[src/rtl/dual_port_ram_pipelined.sv]
// True dual-port RAM with independent per-port read/write latency pipelines.
// Define DPRAM_COLLISION_DETECT_EN to enable the o_wr_collision pulse.

module dpram_wr_pipe #(
  parameter int LAT = 2,
  parameter int AW  = 4,
  parameter int DW  = 16,
  parameter int BW  = DW/8
) (
  input  logic          i_clk,
  input  logic          i_rst,
  input  logic          i_req,
  input  logic [BW-1:0] i_be,
  input  logic [AW-1:0] i_addr,
  input  logic [DW-1:0] i_din,
  output logic          o_vld,
  output logic [BW-1:0] o_be,
  output logic [AW-1:0] o_addr,
  output logic [DW-1:0] o_din
);
  if (LAT == 1) begin : g_direct
    assign o_vld  = i_req;
    assign o_be   = i_be;
    assign o_addr = i_addr;
    assign o_din  = i_din;
  end else begin : g_pipe
    localparam int S = LAT - 1;
    logic [S:1]         r_vld;
    logic [S:1][BW-1:0] r_be;
    logic [S:1][AW-1:0] r_addr;
    logic [S:1][DW-1:0] r_din;
    logic [S:0]         w_vld;
    logic [S:0][BW-1:0] w_be;
    logic [S:0][AW-1:0] w_addr;
    logic [S:0][DW-1:0] w_din;

    // Index 0 is the incoming request; index S is the stage that commits.
    assign w_vld  = {r_vld, i_req};
    assign w_be   = {r_be, i_be};
    assign w_addr = {r_addr, i_addr};
    assign w_din  = {r_din, i_din};

    always_ff @(posedge i_clk) begin
      if (i_rst) begin
        r_vld  <= '0;
        r_be   <= '0;
        r_addr <= '0;
        r_din  <= '0;
      end else begin
        r_vld  <= w_vld[S-1:0];
        r_be   <= w_be[S-1:0];
        r_addr <= w_addr[S-1:0];
        r_din  <= w_din[S-1:0];
      end
    end

    assign o_vld  = w_vld[S];
    assign o_be   = w_be[S];
    assign o_addr = w_addr[S];
    assign o_din  = w_din[S];
  end
endmodule

module dpram_rd_pipe #(
  parameter int LAT = 2,
  parameter int DW  = 16
) (
  input  logic          i_clk,
  input  logic          i_rst,
  input  logic          i_req,
  input  logic [DW-1:0] i_dat,
  output logic          o_vld,
  output logic [DW-1:0] o_dat
);
  logic [LAT:1]         r_vld;
  logic [LAT:1][DW-1:0] r_dat;
  logic [LAT:0]         w_vld;
  logic [LAT:0][DW-1:0] w_dat;

  assign w_vld = {r_vld, i_req};
  assign w_dat = {r_dat, i_dat};

  // The last stage is the output register: it only loads on a valid beat so
  // o_dat holds the last returned word between pulses.
  always_ff @(posedge i_clk) begin
    if (i_rst) begin
      r_vld <= '0;
      r_dat <= '0;
    end else begin
      r_vld <= w_vld[LAT-1:0];
      for (int i = 1; i <= LAT; i++) begin
        if (i < LAT || w_vld[i-1]) r_dat[i] <= w_dat[i-1];
      end
    end
  end

  assign o_vld = w_vld[LAT];
  assign o_dat = w_dat[LAT];
endmodule

module dual_port_ram_pipelined #(
  parameter int DATA_WIDTH      = 16,
  parameter int ADDR_WIDTH      = 4,
  parameter int WRITE_LATENCY_A = 3,
  parameter int READ_LATENCY_A  = 2,
  parameter int WRITE_LATENCY_B = 2,
  parameter int READ_LATENCY_B  = 3
) (
  input  logic                    i_clk,
  input  logic                    i_rst,
  input  logic                    i_en_a,
  input  logic                    i_we_a,
  input  logic [DATA_WIDTH/8-1:0] i_be_a,
  input  logic [ADDR_WIDTH-1:0]   i_addr_a,
  input  logic [DATA_WIDTH-1:0]   i_din_a,
  output logic [DATA_WIDTH-1:0]   o_dout_a,
  output logic                    o_valid_a,
  input  logic                    i_en_b,
  input  logic                    i_we_b,
  input  logic [DATA_WIDTH/8-1:0] i_be_b,
  input  logic [ADDR_WIDTH-1:0]   i_addr_b,
  input  logic [DATA_WIDTH-1:0]   i_din_b,
  output logic [DATA_WIDTH-1:0]   o_dout_b,
  output logic                    o_valid_b,
  output logic                    o_wr_collision
);
  localparam int BW    = DATA_WIDTH / 8;
  localparam int DEPTH = 2 ** ADDR_WIDTH;

  logic [DATA_WIDTH-1:0] r_mem [DEPTH];

  logic                  w_cv_a, w_cv_b, w_commit_a, w_commit_b;
  logic [BW-1:0]         w_cbe_a, w_cbe_b;
  logic [ADDR_WIDTH-1:0] w_caddr_a, w_caddr_b;
  logic [DATA_WIDTH-1:0] w_cdin_a, w_cdin_b, w_rdat_a, w_rdat_b;

  dpram_wr_pipe #(.LAT(WRITE_LATENCY_A), .AW(ADDR_WIDTH), .DW(DATA_WIDTH)) u_wr_a (
    .i_clk(i_clk), .i_rst(i_rst), .i_req(i_en_a & i_we_a), .i_be(i_be_a),
    .i_addr(i_addr_a), .i_din(i_din_a),
    .o_vld(w_cv_a), .o_be(w_cbe_a), .o_addr(w_caddr_a), .o_din(w_cdin_a));

  dpram_wr_pipe #(.LAT(WRITE_LATENCY_B), .AW(ADDR_WIDTH), .DW(DATA_WIDTH)) u_wr_b (
    .i_clk(i_clk), .i_rst(i_rst), .i_req(i_en_b & i_we_b), .i_be(i_be_b),
    .i_addr(i_addr_b), .i_din(i_din_b),
    .o_vld(w_cv_b), .o_be(w_cbe_b), .o_addr(w_caddr_b), .o_din(w_cdin_b));

  // A reset edge suppresses any commit, including ones already in flight.
  assign w_commit_a = w_cv_a & ~i_rst;
  assign w_commit_b = w_cv_b & ~i_rst;

  // B's bytes are applied first so A's overlapping bytes take priority.
  always_ff @(posedge i_clk) begin
    for (int k = 0; k < BW; k++) begin
      if (w_commit_b && w_cbe_b[k]) r_mem[w_caddr_b][8*k +: 8] <= w_cdin_b[8*k +: 8];
      if (w_commit_a && w_cbe_a[k]) r_mem[w_caddr_a][8*k +: 8] <= w_cdin_a[8*k +: 8];
    end
  end

  assign w_rdat_a = r_mem[i_addr_a];
  assign w_rdat_b = r_mem[i_addr_b];

  dpram_rd_pipe #(.LAT(READ_LATENCY_A), .DW(DATA_WIDTH)) u_rd_a (
    .i_clk(i_clk), .i_rst(i_rst), .i_req(i_en_a & ~i_we_a), .i_dat(w_rdat_a),
    .o_vld(o_valid_a), .o_dat(o_dout_a));

  dpram_rd_pipe #(.LAT(READ_LATENCY_B), .DW(DATA_WIDTH)) u_rd_b (
    .i_clk(i_clk), .i_rst(i_rst), .i_req(i_en_b & ~i_we_b), .i_dat(w_rdat_b),
    .o_vld(o_valid_b), .o_dat(o_dout_b));

`ifdef DPRAM_COLLISION_DETECT_EN
  logic r_coll;
  always_ff @(posedge i_clk) begin
    if (i_rst) r_coll <= 1'b0;
    else       r_coll <= w_commit_a & w_commit_b & (w_caddr_a == w_caddr_b) &
                         (|(w_cbe_a & w_cbe_b));
  end
  assign o_wr_collision = r_coll;
`else
  assign o_wr_collision = 1'b0;
`endif
endmodule

[config.mk]
export PLATFORM = ihp-sg13g2
export DESIGN_NAME = dual_port_ram_pipelined
export DESIGN_NICKNAME = d
export VERILOG_FILES = /design/src/rtl/dual_port_ram_pipelined.sv
export SDC_FILE = /design/constraint.sdc
export NUM_CORES = 1
export LEC_CHECK = 0
export BUFFER_PORTS_ARGS = -buffer_cell sg13g2_buf_4
export CAP_MARGIN = 20
export CORE_ASPECT_RATIO = 0.6
export CORE_MARGIN = 25
export CORE_UTILIZATION = 37
export CTS_CLUSTER_SIZE = 5
export DETAILED_ROUTE_END_ITERATION = 10
export GPL_TIMING_DRIVEN = 1
export PLACE_DENSITY = 0.58
export RECOVER_POWER = 25
export SKIP_CTS_REPAIR_TIMING = 1
export SLEW_MARGIN = 20
export SYNTH_ARGS = -nofsm -noshare
export SYNTH_HDL_FRONTEND = slang
export SYNTH_SLANG_ARGS = --single-unit
[constraint.sdc]
create_clock -name i_clk -period 1.1 [get_ports i_clk]
set_input_delay 0.055 -clock i_clk [delete_from_list [all_inputs] [get_ports i_clk]]
set_output_delay 0.055 -clock i_clk [all_outputs]
set_load 0.01 [all_outputs]
==> flow_metrics.py, run 1 <==
metrics = {
    "routing": {
        "drt-initial-drc-count": 757,
        "drc_errors": 0,
        "final_antenna_net_count": 0,
        "viasPerCell": 5.87,
        "dr.pass1.iters": 5,
        "wl_per_cell_um": 36.2,
        "route.vias.total": 15700,
        "totalWireLength_mm": 96.8,
    },
    "global_routing": {
        "grt_max_degree": 17,
        "antenna_found_initial": 0,
        "grt_first_pass_wirelength_mm": 140,
        "grt_usage_pct": 8.18,
        "grt_pass1_vias": 16900,
        "grt_overflow": 0,
    },
    "power_and_ir_drop": {
        "power_frac_comb_pct": 5.1,
        "p_total_w": 0.0438,
        "p_int_w": 0.0367,
        "power_frac_clock_pct": 47.4,
        "switching_share_pct": 16.3,
        "power_per_cell_area_nw_per_um2": 811,
        "peakVddDrop_mv": 11.2,
        "p_leak_nw": 4050,
        "power.switching_w": 0.00715,
        "p_seq_share_pct": 47.5,
    },
    "placed_design": {
        "routabilityCongestion": 0.477,
        "dpl.hpwl_mm": 72.9,
        "port_buffers": 83,
    },
    "sta": {
        "max_freq_mhz": 820,
        "finalCriticalPeriod_ns": 1.22,
        "rsz0062_at_grt": "true",
        "fin_setup_tns_ns": -11.10,
        "post-route-period-util_pct": 111,
        "setup_viol": 230,
        "fin_ws_ns": -0.120,
        "skew_ns": 0.00905,
        "slew_violations": 0,
        "worst_pin_slew_ns": 0.365,
        "maxSlewHeadroom_pct": 85.4,
        "hold_violations": 0,
        "drv_fanout": 1,
    },
    "final_layout": {
        "fin_nets": 2711,
        "area_growth_pct": 29.0,
        "n_antenna_cell": 0,
        "drive_gt1_share_pct": 18.1,
    },
    "worst_setup_path": {
        "start_kind": "flip-flop",
        "arrival_ns": 1.43,
        "cp.buffers_inverters": 2,
        "cpLargestDelayFamily": "simple AND/OR/NAND/NOR gates",
        "cpPeakStageDelay_ns": 0.17,
        "slowest_stage": "dfrbpq_1",
        "worst-endpoint-required_ns": 1.31,
        "timing.reg2reg.setup_slack_ns": -0.12,
        "path_class": "reg2reg",
        "crit_fanout": 8,
        "crit_path_end_kind": "flip-flop",
        "crit_chain": "nor2b_2 -> and2_2 -> nand3b_1 -> buf_4 -> nor3_2 -> buf_8 -> mux2_1",
    },
    "synth": {
        "yosysTopAreaCell": "dfrbpq_1",
        "postSynthAreaPerCell_um2": 21.7,
        "syn-cell-area_um2": 41900,
        "yosysMostFrequentCell": "mux2_1",
        "ys_top_cells_by_count": "625 x mux2_1, 410 x dfrbpq_1, 158 x nor2_1",
        "synth_cell_types": 31,
        "synth-seq-cells": 410,
        "yosysSeqAreaShare_pct": 47.9,
        "synth_top_area_share_pct": 47.9,
        "synth_warnings": 1,
        "ys.flop_type": "dfrbpq_1",
        "synth.area.top_cells": "dfrbpq_1 48%, mux2_1 27%, mux4_1 6.7%",
        "synthCells": 1935,
    },
    "floorplan": {
        "num_tap_cells": 0,
        "fp.dieW_um": 484,
        "die_height_um": 311,
        "row_count": 68,
        "ios": 85,
        "start_util_pct": 37.6,
        "dieArea_um2": 151000,
        "core-area_um2": 112000,
    },
    "clock_network": {
        "cts_num_sinks": 410,
        "path_clk_slew_ns": 0.02,
        "clk_latency_ns": 0.33,
        "cts_buffers": 99,
        "clockBufferDepth": 3,
        "root_buffer": "buf_16",
        "htreeDepth": 4,
        "cts_tree": "done",
    },
    "outcome": {
        "outcome": "finished, violations left",
        "violations": "max-fanout violations, negative setup slack",
    },
    "worst_hold_path": {
        "hold_class": "in2reg",
    },
    "run": {
        "drv_cap": 0,
    },
}
-- per-layer routing --
metal | GRT usage, % | wire length (um) | vias to the layer above
Metal1 | - | - | 8197
Metal2 | 18.4 | 48900 | 7263
Metal3 | 14.5 | 46200 | 228
Metal4 | 0.168 | 1730 | 4
Metal5 | 0 | 21 | -
-- worst register-to-register path: cells and delay by family, from the launching register on --
family | cells | stage delay (ns)
AND/OR/NAND/NOR | 4 | 0.52
buffers and inverters | 2 | 0.25
flip-flops | 1 | 0.17
multiplexers | 1 | 0.16
-- cells in the final DEF (no fill, tap or decap), types with 5 or more instances in the layout --
cell type        n
dfrbpq_1       407
or2_1            5
nand2b_1        41
dlygate4sd3_1   42
buf_1          135
nor2b_1         90
nor2_1         114
buf_8          106
o21ai_1         37
buf_2           70
dlygate4sd2_1    6
nand2_1         71
nor3_1          53
a22oi_1         27
nor2_2          52
inv_1            5
tiehi          410
nor2b_2          7
buf_4          110
mux4_1          74
buf_16         116
mux2_1         625
nand2b_2         9
nand2_2          5
a21oi_1         37
-- cell families after synthesis --
kind of cell,synth area share (%)
buffers and inverters,6.69
multiplexers,33.8
other,0.0346
AND/OR/NAND/NOR,9.24
flip-flops,47.9
AO/OA/AOI/OAI,2.30
-- sequential cells by signal, indices dropped and copies added (netlist names), 3 cells and up --
name and cells:
r_mem 256, u_rd_b.r_dat 32, u_rd_a.o_dat 16, u_rd_a.r_dat 16, u_rd_b.o_dat 16, u_wr_a.g_pipe.r_din 16
u_wr_a.o_din 16, u_wr_b.o_din 16, u_wr_a.g_pipe.r_addr 4, u_wr_a.o_addr 4, u_wr_b.o_addr 4, u_rd_b.r_vld 3
-- through the flow --
step / std cells / setup slack (ns) / util, % / cell area (um2) / hold slack (ns)
global placement: 2516 / -0.110 / 43.0 / 48000 / 0.188
detailed placement: 2516 / -0.146 / 43.0 / 48000 / 0.185
CTS: 2629 / -0.135 / 47.6 / 53100 / -0.218
floorplan: 2344 / 0.00712 / - / 44900 / 0.108
finish: 2673 / -0.120 / 48.5 / 54000 / 0.0294
global route: 2673 / -0.167 / 48.5 / 54000 / 0.0186
-- area by class of cell --
class / count / area (um2)
Multi-Input combinational cell: 1262 / 19200
Fill cell: 6058 / 57500
Sequential cell: 410 / 20100
Clock buffer: 113 / 5130
Inverter: 5 / 27.2
Tie cell: 411 / 2980
Timing Repair Buffer: 472 / 6620
-- worst paths after layout --
check,startpoint,endpoint,cells past startpoint
worst min register to register,u_wr_a.g_pipe.r_addr[0],u_wr_a.o_addr[0],1
worst max-delay path,u_wr_a.g_pipe.r_vld[2],r_mem[1][9],7
worst min-delay path,i_rst,u_wr_b.o_din[2],3
worst max register to register,u_wr_a.g_pipe.r_vld[2],r_mem[1][9],7
-- power groups by stage --
stage	sequential, W	combinational [W]	clock (W)
2_1_floorplan	0.0209	0.00138	0
3_3_place_gp	0.0210	0.00208	0
3_5_place_dp	0.0210	0.00209	0
4_1_cts	0.0208	0.00210	0.0209
5_1_grt	0.0209	0.00240	0.0216
6_report	0.0208	0.00223	0.0208
Note: power is estimated with default switching activity, not from simulation.
==> run 2: changes to the inputs <==
Settings changed: PLACE_DENSITY 0.58 to 0.56, REMOVE_ABC_BUFFERS set to 1.
Clock period 1.1 ns to 1.5 ns, I/O delays scaled along.
==> flow_metrics.py, run 2 (synthesis results as in run 1) <==
metrics = {
    "routing": {
        "dr_wl_metal4_um": 994,
        "wl_metal2_mm": 41.3,
        "drt-initial-drc-count": 538,
        "metal3RoutedLength_mm": 54.5,
        "wl_per_cell_um": 37.3,
        "viasPerCell": 5.87,
        "dr.pass1.iters": 5,
        "drc_errors": 0,
        "totalWireLength_mm": 96.8,
        "final_antenna_net_count": 0,
        "route.vias.total": 15300,
    },
    "sta": {
        "rsz0062_at_grt": "false",
        "hold_violations": 0,
        "skew_ns": 0.00990,
        "drv_fanout": 1,
        "finalCriticalPeriod_ns": 1.42,
        "maxSlewHeadroom_pct": 84.1,
        "post-route-period-util_pct": 94.8,
        "slew_violations": 0,
        "worst_pin_slew_ns": 0.398,
        "max_freq_mhz": 703,
        "setup_viol": 0,
    },
    "floorplan": {
        "dieArea_um2": 151000,
        "num_tap_cells": 0,
        "ios": 85,
        "core-area_um2": 112000,
        "die_height_um": 311,
        "row_count": 68,
        "start_util_pct": 37.6,
        "fp.dieW_um": 484,
    },
    "final_layout": {
        "final_common_cell": "mux2_1",
        "fin_nets": 2636,
        "largestRegisters": "r_mem x256, u_rd_b.r_dat x32",
        "largest-register": "r_mem",
        "largest_reg_flops": 256,
        "final_cell_mix": "625 x mux2_1, 410 x dfrbpq_1, 410 x tiehi",
        "instances_no_fill": 2599,
        "finalCoreUtilization_pct": 46.4,
        "area_growth_pct": 23.5,
        "drive_gt1_share_pct": 11.4,
        "fillCellCount": 6232,
    },
    "outcome": {
        "violations": "max-fanout violations",
        "outcome": "finished, violations left",
    },
    "run": {
        "drv_cap": 0,
    },
    "global_routing": {
        "grt_pass1_vias": 16500,
        "grt_usage_pct": 8.20,
        "grt_first_pass_wirelength_mm": 138,
        "antenna_found_initial": 0,
        "grt_overflow": 0,
        "grt_max_degree": 17,
    },
    "power_and_ir_drop": {
        "peakVddDrop_mv": 10.2,
        "p_leak_nw": 4120,
        "power_per_cell_area_nw_per_um2": 618,
        "p_total_w": 0.0320,
    },
    "worst_setup_path": {
        "crit_path_end_kind": "flip-flop",
        "worst-endpoint-required_ns": 1.72,
        "arrival_ns": 1.64,
        "crit_start": "i_rst",
        "timing.reg2reg.setup_slack_ns": 0.14,
        "crit_fanout": 8,
        "path_class": "in2reg",
        "reg2reg_from": "u_wr_a.g_pipe.r_vld[2]",
        "start_kind": "primary input",
    },
    "placed_design": {
        "port_buffers": 83,
        "dpl.hpwl_mm": 76.0,
        "routabilityCongestion": 0.492,
        "dpl.cell_count": 2435,
    },
    "clock_network": {
        "cts_num_sinks": 410,
        "clockBufferDepth": 3,
        "cts_buffers": 99,
        "path_clk_slew_ns": 0.02,
        "htreeDepth": 4,
        "root_buffer": "buf_16",
        "cts_tree": "done",
        "clk_latency_ns": 0.34,
    },
    "worst_hold_path": {
        "hp-start": "i_addr_b[1]",
        "hold_class": "in2reg",
    },
}
==> run 2: metal layers <==
metal | track usage, % | up-vias | share of wire, %
Metal1 | - | 8058 | -
Metal4 | 0.0303 | 0 | 1.0
Metal2 | 15.3 | 7048 | 43
Metal3 | 17.2 | 155 | 56
Metal5 | 0 | - | 0
==> run 2: worst paths after layout <==
| kind | end | cells past startpoint |
|---|---|---|
| setup / recovery | r_mem[4][4] | 8 |
| hold / removal | u_rd_b.r_dat[15] | 3 |
| setup reg to reg | r_mem[13][14] | 6 |
| hold reg to reg | u_wr_a.o_addr[0] | 1 |
==> run 2: report_power, final <==
| group | total, W | internal [W] | switching, W |
|---|---|---|---|
| combinational | 0.00149 | 0.000763 | 0.000729 |
| clock | 0.0152 | 0.0109 | 0.00435 |
| sequential | 0.0153 | 0.0151 | 0.000133 |
==> run 2: final cells by class <==
class | count | area (um2) | share of cell area, %
sequential | 410 | 20100 | 38.8
multi-input combinational | 1262 | 19000 | 36.7
clock buffer | 113 | 5130 | 9.90
timing repair buffer | 397 | 4540 | 8.78
tie | 411 | 2980 | 5.76
inverter | 5 | 27.2 | 0.0526
antenna | 1 | 5.44 | 0.0105
==> run 2: worst max-delay path, stage by stage <==
cell and delay (ns):
dlygate4sd3_1 0.36, buf_4 0.11, inv_1 0.21, nand4_1 0.30, nor2_1 0.15, buf_8 0.13, mux2_1 0.17, mux2_1 0.11
==> run 2: metrics by stage <==
stage                     hold WS, ns  setup WS (ns)  TNS, ns  instance area (um2)
after global placement          0.209         0.0644        0                46000
after detailed placement        0.205         -0.117   -0.325                46000
final                          0.0405         0.0776        0                51800
after CTS                      -0.244          0.110        0                51100
after floorplan                 0.128          0.196        0                42100
after global routing           0.0135         0.0134        0                51800
==> run 3: changes to the inputs <==
Settings changed: ABC_AREA set to 1.
==> flow_metrics.py, run 3 <==
metrics = {
    "worst_setup_path": {
        "slowest_stage": "dlygate4sd3_1",
        "endpoint": "u_rd_a.r_vld[1]",
        "cpPeakStageDelay_ns": 0.40,
        "crit_fanout": 8,
        "cp_common_cell": "buf_1",
        "path_class": "in2reg",
        "crit_chain": "buf_1 -> buf_1 -> buf_1 -> buf_1 -> nor3_1 -> dlygate4sd3_1",
        "rr_endpoint": "r_mem[7][15]",
        "cpLargestDelayFamily": "buffers and inverters",
        "crit_path_end_kind": "flip-flop",
        "worst-endpoint-required_ns": 1.71,
        "start_kind": "primary input",
        "reg2reg_from": "u_wr_b.o_addr[0]",
        "timing.reg2reg.setup_slack_ns": 0.04,
        "rr_worst_depth": 7,
        "crit_start": "i_rst",
        "arrival_ns": 1.68,
        "worst-path-stages": 6,
        "cp.buffers_inverters": 5,
    },
    "sta": {
        "max_freq_mhz": 680,
        "rsz0062_at_grt": "false",
        "worst_pin_slew_ns": 0.513,
        "maxSlewHeadroom_pct": 79.5,
        "post-route-period-util_pct": 98.0,
        "hold_violations": 0,
        "drv_fanout": 1,
        "finalCriticalPeriod_ns": 1.47,
        "skew_ns": 0.00870,
        "setup_viol": 0,
        "fin_setup_tns_ns": 0,
        "fin_ws_ns": 0.0301,
        "slew_violations": 0,
    },
    "routing": {
        "drt-initial-drc-count": 1254,
        "totalWireLength_mm": 121,
        "dr_wl_metal4_mm": 3.44,
        "viasPerCell": 5.77,
        "wl_metal2_mm": 43.2,
        "drc_errors": 0,
        "final_antenna_net_count": 0,
        "route.vias.total": 21700,
        "metal3RoutedLength_mm": 72.8,
        "dr.pass1.iters": 5,
        "wl_per_cell_um": 32.3,
    },
    "power_and_ir_drop": {
        "power_per_cell_area_nw_per_um2": 617,
        "p_leak_nw": 4160,
        "p_total_w": 0.0324,
        "peakVddDrop_mv": 33.1,
    },
    "synth": {
        "ys_top_cells_by_count": "737 x nand2_1, 461 x nand3_1, 410 x dfrbpq_1",
        "synth_warnings": 1,
        "yosysTopAreaCell": "dfrbpq_1",
        "synth-seq-cells": 410,
        "yosysMostFrequentCell": "nand2_1",
        "syn-cell-area_um2": 42800,
        "yosysSeqAreaShare_pct": 46.9,
        "synth_cell_types": 31,
        "synth.area.top_cells": "dfrbpq_1 47%, nand2_1 12%, nand3_1 9.8%",
        "synthCells": 3044,
        "postSynthAreaPerCell_um2": 14.1,
        "synth_top_area_share_pct": 46.9,
        "ys.flop_type": "dfrbpq_1",
    },
    "placed_design": {
        "routabilityCongestion": 0.531,
        "place_ws_ns": 0.0487,
        "port_buffers": 83,
        "dpl.hpwl_mm": 95.9,
        "dpl.cell_count": 3595,
    },
    "final_layout": {
        "fin_nets": 3790,
        "largest_reg_flops": 256,
        "area_growth_pct": 22.5,
        "final_cell_mix": "737 x nand2_1, 461 x nand3_1, 410 x dfrbpq_1, 410 x tiehi, 300 x buf_1",
        "drive_gt1_share_pct": 9.51,
        "largest-register": "r_mem",
        "final_common_cell": "nand2_1",
        "final-seq-area_um2": 20100,
        "fillCellCount": 6972,
        "instances_no_fill": 3753,
        "largestRegisters": "r_mem x256, u_rd_b.r_dat x32",
        "multiInputGateArea_um2": 17700,
    },
    "clock_network": {
        "clockBufferDepth": 3,
        "cts_buffers": 99,
        "cts_tree": "done",
        "clk_latency_ns": 0.34,
        "cts_num_sinks": 410,
        "root_buffer": "buf_16",
        "htreeDepth": 4,
        "path_clk_slew_ns": 0.02,
    },
    "global_routing": {
        "grt_overflow": 0,
        "grt_first_pass_wirelength_mm": 170,
        "grt_max_degree": 17,
        "grt_pass1_vias": 22100,
        "grt_usage_pct": 10.0,
        "antenna_found_initial": 0,
    },
    "floorplan": {
        "ios": 85,
        "fp.dieW_um": 489,
        "start_util_pct": 37.4,
        "core-area_um2": 114000,
        "num_tap_cells": 0,
        "die_height_um": 313,
        "row_count": 69,
        "dieArea_um2": 153000,
    },
    "outcome": {
        "outcome": "finished, violations left",
        "violations": "max-fanout violations",
    },
    "worst_hold_path": {
        "hold_class": "in2reg",
    },
    "run": {
        "drv_cap": 0,
    },
}
## run 3: changes by cell type in the layout (fill, tap and decap cells not counted), sizes merged, moves of 113 or more
cell,delta
nand2,+679
a21oi,+233
nand3,+458
buf,+113
o21ai,+241
inv,+222
mux2,-625
## run 3: kinds of logic after synthesis
family	Yosys count	synth area share (%)
flops	410	46.9
simple gates	1483	28.2
buf+inv	545	11.8
other cells	2	0.0339
compound gates	604	13.0
## run 3: stage by stage
| step | cell area (um2) | hold slack (ns) | util, % |
|---|---|---|---|
| 5_1_grt | 52400 | 0.101 | 45.9 |
| 6_report | 52400 | 0.139 | 45.9 |
| 3_3_place_gp | 46700 | 0.221 | 40.9 |
| 2_1_floorplan | 42200 | 0.128 | - |
| 3_5_place_dp | 46700 | 0.223 | 40.9 |
| 4_1_cts | 51900 | -0.205 | 45.4 |
## run 3: worst min path at each step
stage / from / to / slack, ns / depth (start not counted)
floorplan: i_rst / u_rd_a.r_dat[10] / 0.13 / 1
global placement: i_we_a / u_rd_a.r_vld[1] / 0.22 / 2
detailed placement: i_we_a / u_rd_a.r_vld[1] / 0.22 / 2
CTS: i_we_a / u_rd_a.r_vld[1] / -0.20 / 2
global route: i_addr_b[3] / u_rd_b.r_dat[12] / 0.10 / 4
finish: i_addr_a[2] / u_wr_a.g_pipe.r_addr[2] / 0.14 / 4
## run 3: worst reg2reg max path: stages, from the launching register on
cell	delay, ns
dfrbpq_1	0.29
nand2_1	0.11
inv_2	0.09
nand2_1	0.22
nor2_2	0.18
nor2b_1	0.29
a22oi_1	0.11
nand2_1	0.05
## run 3: area by class of cell
type / count / area share [%]
clock buffers: 113 / 9.78
diodes: 1 / 0.0104
tie cells: 411 / 5.69
repair buffers: 504 / 9.64
inverters: 227 / 2.86
flip-flops and latches: 410 / 38.3
multi-input cells: 2087 / 33.7
## run 3: metal layers
metal   share of wire (%)  vias up  track usage [%]
Metal5                1.5        -            0.387
Metal3                 60      580             22.4
Metal4                2.8       66            0.117
Metal2                 36     9802             16.4
Metal1                  -    11200                -
## run 3: report_power, final
group          switching [W]  total [W]  internal (W)
clock                0.00437     0.0153        0.0109
sequential          0.000184     0.0154        0.0152
combinational        0.00111    0.00171      0.000598
total                0.00567     0.0324        0.0267
